File: src/rtl/turn_arbiter.sv
// Turn arbiter for an N-player Connect Four datapath: validates drops, tracks
// per-column fill, rotates turns, and handles timeout, lock, draw and restart.

module turn_arbiter_col #(
    parameter int NUM_ROWS = 6,
    parameter int ROW_W    = 3
) (
    input  logic             clk,
    input  logic             reset,
    input  logic             clr,
    input  logic             inc,
    output logic [ROW_W-1:0] fill,
    output logic             full
);
    logic [ROW_W-1:0] fill_q, fill_d;

    always_comb begin
        fill_d = fill_q;
        if (clr)
            fill_d = '0;
        else if (inc)
            fill_d = fill_q + 1'b1;
    end

    always_ff @(posedge clk or negedge reset) begin
        if (!reset) fill_q <= '0;
        else        fill_q <= fill_d;
    end

    assign fill = fill_q;
    assign full = (fill_q == ROW_W'(NUM_ROWS));
endmodule

module turn_arbiter #(
    parameter int NUM_PLAYERS  = 2,
    parameter int NUM_COLS     = 8,
    parameter int NUM_ROWS     = 6,
    parameter int TURN_TIMEOUT = 0,
    localparam int COL_W = $clog2(NUM_COLS + 1),
    localparam int ROW_W = $clog2(NUM_ROWS + 1),
    localparam int PW    = ($clog2(NUM_PLAYERS) > 1) ? $clog2(NUM_PLAYERS) : 1,
    localparam int TW    = ($clog2(TURN_TIMEOUT + 1) > 1) ? $clog2(TURN_TIMEOUT + 1) : 1
) (
    input  logic                clk,
    input  logic                reset,
    input  logic                move_valid,
    input  logic [COL_W-1:0]    column,
    input  logic                game_over,
    input  logic                new_game,
    output logic [PW-1:0]       player,
    output logic                accept,
    output logic                reject,
    output logic [1:0]          reject_code,
    output logic [COL_W-1:0]    drop_col,
    output logic [ROW_W-1:0]    drop_row,
    output logic [PW-1:0]       drop_player,
    output logic                timeout,
    output logic [NUM_COLS-1:0] col_full,
    output logic                board_full
);
    typedef enum logic [1:0] {ST_PLAY, ST_LOCK, ST_DRAW} state_e;

    localparam logic [TW-1:0] TMAX = TW'((TURN_TIMEOUT > 0) ? TURN_TIMEOUT - 1 : 0);

    state_e                         state_q, state_d;
    logic [PW-1:0]                  player_q, player_d, player_nxt;
    logic [TW-1:0]                  timer_q, timer_d;
    logic                           accept_q, accept_d, reject_q, reject_d;
    logic                           timeout_q, timeout_d;
    logic [1:0]                     code_q, code_d;
    logic [COL_W-1:0]               dcol_q, dcol_d;
    logic [ROW_W-1:0]               drow_q, drow_d;
    logic [PW-1:0]                  dpl_q, dpl_d;

    logic [NUM_COLS-1:0][ROW_W-1:0] fill;
    logic [NUM_COLS-1:0]            full, col_hit, near_full;
    logic [ROW_W-1:0]               sel_fill;
    logic                           sel_full, col_ok, fills_last, locked;

    for (genvar i = 0; i < NUM_COLS; i++) begin : g_col
        turn_arbiter_col #(.NUM_ROWS(NUM_ROWS), .ROW_W(ROW_W)) u_col (
            .clk   (clk),
            .reset (reset),
            .clr   (new_game),
            .inc   (accept_d & col_hit[i]),
            .fill  (fill[i]),
            .full  (full[i])
        );
    end

    always_comb begin
        sel_fill  = '0;
        sel_full  = 1'b0;
        col_hit   = '0;
        near_full = '0;
        for (int i = 0; i < NUM_COLS; i++) begin
            near_full[i] = (fill[i] == ROW_W'(NUM_ROWS - 1));
            if (column == COL_W'(i + 1)) begin
                col_hit[i] = 1'b1;
                sel_fill   = fill[i];
                sel_full   = full[i];
            end
        end
        col_ok     = (column != '0) && (column <= COL_W'(NUM_COLS));
        // An accept here fills the board if every other column is already full.
        fills_last = &(full | (col_hit & near_full));
        locked     = (state_q != ST_PLAY) || game_over;
        player_nxt = (player_q == PW'(NUM_PLAYERS - 1)) ? '0 : player_q + 1'b1;
    end

    always_comb begin
        state_d   = state_q;
        player_d  = player_q;
        timer_d   = timer_q;
        accept_d  = 1'b0;
        reject_d  = 1'b0;
        timeout_d = 1'b0;
        code_d    = 2'd0;
        dcol_d    = dcol_q;
        drow_d    = drow_q;
        dpl_d     = dpl_q;
        if (new_game) begin
            state_d  = ST_PLAY;
            player_d = '0;
            timer_d  = '0;
            dcol_d   = '0;
            drow_d   = '0;
            dpl_d    = '0;
        end else begin
            if (move_valid) begin
                if (locked) begin
                    reject_d = 1'b1;
                    code_d   = 2'd3;
                end else if (!col_ok) begin
                    reject_d = 1'b1;
                    code_d   = 2'd1;
                end else if (sel_full) begin
                    reject_d = 1'b1;
                    code_d   = 2'd2;
                end else begin
                    accept_d = 1'b1;
                    dcol_d   = column;
                    drow_d   = sel_fill;
                    dpl_d    = player_q;
                end
            end
            timeout_d = (TURN_TIMEOUT > 0) && (state_q == ST_PLAY) && !accept_d && (timer_q == TMAX);
            if (accept_d || timeout_d)
                player_d = player_nxt;
            if ((TURN_TIMEOUT == 0) || (state_q != ST_PLAY) || accept_d || timeout_d)
                timer_d = '0;
            else
                timer_d = timer_q + 1'b1;
            case (state_q)
                ST_PLAY: if (game_over)                 state_d = ST_LOCK;
                         else if (accept_d && fills_last) state_d = ST_DRAW;
                ST_LOCK: if (!game_over)                state_d = ST_PLAY;
                default: state_d = state_q;
            endcase
        end
    end

    always_ff @(posedge clk or negedge reset) begin
        if (!reset) begin
            state_q   <= ST_PLAY;
            player_q  <= '0;
            timer_q   <= '0;
            accept_q  <= 1'b0;
            reject_q  <= 1'b0;
            timeout_q <= 1'b0;
            code_q    <= 2'd0;
            dcol_q    <= '0;
            drow_q    <= '0;
            dpl_q     <= '0;
        end else begin
            state_q   <= state_d;
            player_q  <= player_d;
            timer_q   <= timer_d;
            accept_q  <= accept_d;
            reject_q  <= reject_d;
            timeout_q <= timeout_d;
            code_q    <= code_d;
            dcol_q    <= dcol_d;
            drow_q    <= drow_d;
            dpl_q     <= dpl_d;
        end
    end

    assign player      = player_q;
    assign accept      = accept_q;
    assign reject      = reject_q;
    assign reject_code = code_q;
    assign drop_col    = dcol_q;
    assign drop_row    = drow_q;
    assign drop_player = dpl_q;
    assign timeout     = timeout_q;
    assign col_full    = full;
    assign board_full  = (state_q == ST_DRAW);
endmodule

File: config.mk
export PLATFORM = asap7
export DESIGN_NAME = turn_arbiter
export DESIGN_NICKNAME = d
export VERILOG_FILES = /design/src/rtl/turn_arbiter.sv
export SDC_FILE = /design/constraint.sdc
export NUM_CORES = 1
export LEC_CHECK = 0
export BUFFER_PORTS_ARGS = -buffer_cell BUFx2_ASAP7_75t_R
export CAP_MARGIN = 10
export CELL_PAD_IN_SITES_DETAIL_PLACEMENT = 0
export CELL_PAD_IN_SITES_GLOBAL_PLACEMENT = 1
export CORE_ASPECT_RATIO = 1.5
export CORE_MARGIN = 1.5
export CORE_UTILIZATION = 40
export CORNER = BC
export CTS_CLUSTER_SIZE = 28
export DETAILED_ROUTE_END_ITERATION = 10
export PLACE_DENSITY_LB_ADDON = 0.15
export SYNTH_ARGS = -nofsm -noshare
export SYNTH_HDL_FRONTEND = slang
export SYNTH_SLANG_ARGS = --single-unit
File: constraint.sdc
# times in ps, capacitances in fF
create_clock -name clk -period 230 [get_ports clk]
set_clock_uncertainty 15 [all_clocks]
set_input_delay 23 -clock clk [delete_from_list [all_inputs] [get_ports clk]]
set_output_delay 23 -clock clk [all_outputs]
set_load 2 [all_outputs]
==> results.yml <==
placed_design:
  placed_cells: 476
  dp_hpwl_um: 716
  io_buffers: 30
  pre_cts_ws_ps: -11.1
  gp_congestion: 0.542
floorplanning:
  core-area_sq_um: 94.9
  ioPinCount: 32
  row_count: 44
  die_h_um: 15.0
  dieWidth_um: 11.0
  initial_core_util_pct: 40.7
  dieArea_sq_um: 166
timing:
  fmax_mhz: 4350
  period_minus_slack_ps: 230
  slew_viol_final: 0
  maxSlewHeadroom_pct: 60.8
  worst_pin_slew_ps: 125
  hold_viol_final: 2
  min_period_over_period_pct: 100
  setup_violations: 1
  rsz0062_at_grt: "yes"
  holdWs_ps: -0.938
  finalWorstSetupSlack_ps: -0.00686
logic_synthesis:
  yosysWarnings: 1
  ys.flop_type: "DFFASRHQNx1"
  netlist_instances: 291
  syn_area_per_cell_sq_um: 0.133
  synth_area_sq_um: 38.7
  ys_seq_elements: 39
  synth.distinct_cells: 36
  synthTopCellsByArea: "DFFASRHQNx1 38%, OA211x2 6.0%, OAI21x1 5.7%, INVx1 5.0%, OR3x1 4.5%"
  synth-async-reset-ratio_pct: 100
  synthDominantCellAreaShare_pct: 38.2
  synth-seq-area-share_pct: 38.2
  synth_top_area_cell: "DFFASRHQNx1"
clock_network:
  clk_pin_slew_ps: 17
  h-tree-depth: 2
  cts_sinks: 39
  insertion_delay_ps: 42
  cts_tree: "done"
  cts_buffers: 5
  cts_buffer_depth: 2
  clock-root-buffer: "BUFx4"
detailed_routing:
  drt_iter0_markers: 63
  drc: 0
  finalWirelength_um: 937
  vias_per_cell: 6.28
  wl_per_cell_um: 1.87
  route.vias.total: 3141
  drt_first_pass_iters: 3
  final_antenna_net_count: 0
final_layout:
  final_cells: 500
  drive_gt1_share_pct: 39.1
  n_antenna_cell: 0
  fin_nets: 420
  fin_util_pct: 52.7
  synthToLayoutAreaGrowth_pct: 29.2
worst_setup_path:
  r2r-start: "g_col[3].u_col.fill[2]"
  cp.arrival_ps: 244
  cp.required_ps: 244
  rrSetupSlack_ps: -0.007
  r2r_cells: 7
  critPathLaunchType: "flop"
  end_kind: "flop"
  reg2reg_to: "g_col[2].u_col.fill[1]"
  critPathMaxFanout: 13
  crit_type: "flop to flop"
flow_run:
  cap_violations: 0
power:
  p_leak_uw: 0.0290
  power_density_nw_per_um2: 8450
  ir_drop_v: 0.00322
global_route:
  grt_pass1_vias: 2941
  grt_usage_pct: 6.81
  grt_overflow: 0
  grt_pass1_wl_um: 1450
  grt_max_degree: 40
run_status:
  violations: "negative hold slack, negative setup slack"
  status: "finished with violations"
hold_path:
  hold_class: "primary input to asynchronous set/reset pin"
==> critical path, stage by stage, from the launching register on <==
cell	delay, ps
DFFASRHQNx1	46
NOR2x1	12
AND5x1	18
AO221x1	26
OR4x2	43
BUFx6f	21
OR3x1	24
AOI21x1	8
==> synthesized netlist by cell type (all sizes together) (3+ instances only) <==
cell type / instances
OA211: 20
OAI22: 3
AND2: 4
AND3: 19
BUF: 31
INV: 45
AO21: 9
NOR2: 7
AO22: 3
AND5: 7
OR5: 3
DFFASRHQN: 39
OAI21: 19
AND4: 7
OR3: 20
AOI21: 4
NOR3: 3
NAND2: 13
OR2: 6
OR4: 11
OA21: 3
==> report_power, final <==
| group | leakage, uW | internal [uW] | switching [uW] |
|---|---|---|---|
| Clock | 0.000728 | 96.5 | 84.4 |
| Combinational | 0.0243 | 35.6 | 50.9 |
| Sequential | 0.00394 | 152 | 3.11 |
==> cell families (layout without fill, tap and decap cells) <==
family	count (synthesis)	count (layout)	synth area share [%]
compound gates	72	72	22.9
buf+inv	76	159	12.7
simple gates	100	100	25.1
xor+xnor	2	2	0.829
other cells	2	40	0.226
flops	39	39	38.2
==> what timing repair did <==
| action | 4_1_cts | 5_1_grt |
|---|---|---|
| cloned | 0 | 2 |
| hold endpoints to repair | 53 | 0 |
| setup buffers | 0 | 3 |
| resized for setup | 1 | 6 |
| hold buffers | 11 | 0 |
| pin swaps | 0 | 7 |
| setup endpoints to repair | 6 | 28 |
==> worst max-delay path by stage <==
stage / startpoint / endpoint / slack [ps] / depth (start not counted)
after detailed placement: column[0] / g_col[1].u_col.fill[2] / -11 / 8
after CTS: g_col[3].u_col.fill[1] / g_col[4].u_col.fill[1] / -0.9 / 7
after global routing: g_col[7].u_col.fill[2] / drop_row[2] / -3 / 7
final: g_col[3].u_col.fill[2] / g_col[2].u_col.fill[1] / -0.007 / 7
after global placement: column[0] / g_col[1].u_col.fill[2] / -10 / 8
after floorplan: g_col[5].u_col.fill[2] / g_col[7].u_col.fill[2] / -2 / 9
==> flip-flops by register name, summed over array words and instances (netlist names), 2 cells and up <==
name and flops:
drop_col 4, drop_row 3, g_col.u_col.fill 24, reject_code 2, state_q 2
==> cell usage in the layout, fill, tap and decap left out, types with 2 or more instances in the layout <==
cell type | Yosys | routed
OA211x2 | 20 | 20
BUFx3 | 4 | 57
AND2x2 | 4 | 4
OR2x2 | 6 | 6
OAI21x1 | 19 | 19
AO221x1 | 2 | 2
BUFx2 | 20 | 43
BUFx6f | 6 | 7
DFFASRHQNx1 | 39 | 39
TIEHIx1 | 1 | 39
AND5x1 | 7 | 7
AOI21x1 | 4 | 4
OA222x2 | 2 | 2
AO21x1 | 9 | 9
OR4x1 | 11 | 10
OR3x1 | 20 | 20
BUFx4 | 0 | 5
NOR2x1 | 7 | 7
NAND2x1 | 13 | 13
AND3x1 | 16 | 16
BUFx8 | 0 | 2
OA21x2 | 3 | 3
INVx1 | 44 | 44
AOI211x1 | 2 | 2
OA22x2 | 2 | 2
OR5x1 | 3 | 3
AND4x1 | 7 | 6
OAI22x1 | 3 | 3
AND3x2 | 3 | 3
AOI221x1 | 2 | 2
XNOR2x2 | 2 | 2
AO22x1 | 3 | 3
NOR3x1 | 2 | 2
==> through the flow <==
stage	hold slack (ps)	total power [uW]	setup TNS, ps	area [sq um]
6_report	-0.938	422	-0.00686	50.0
5_1_grt	0.577	435	-16.6	50.0
4_1_cts	0.708	423	-2.40	49.4
3_5_place_dp	23.4	239	-237	47.7
3_3_place_gp	23.4	239	-206	47.7
2_1_floorplan	-8.90	217	-4.93	40.6
==> per-layer routing <==
metal	wire [um]	GRT usage (%)	vias to the layer above
M1	-	-	1218
M5	22	1.88	0
M7	0	0	-
M2	327	12.7	1752
M6	0	0	0
M4	48	1.42	25
M3	539	16.4	146
==> cell type report <==
class / count / area (sq um)
inverters: 45 / 1.98
fillers: 574 / 45.0
multi-input cells: 174 / 18.9
repair buffers: 106 / 9.07
flip-flops and latches: 39 / 14.8
well taps: 88 / 2.57
tie cells: 40 / 1.75
clock buffers: 8 / 0.933
Power figures use the tool's default switching activity.
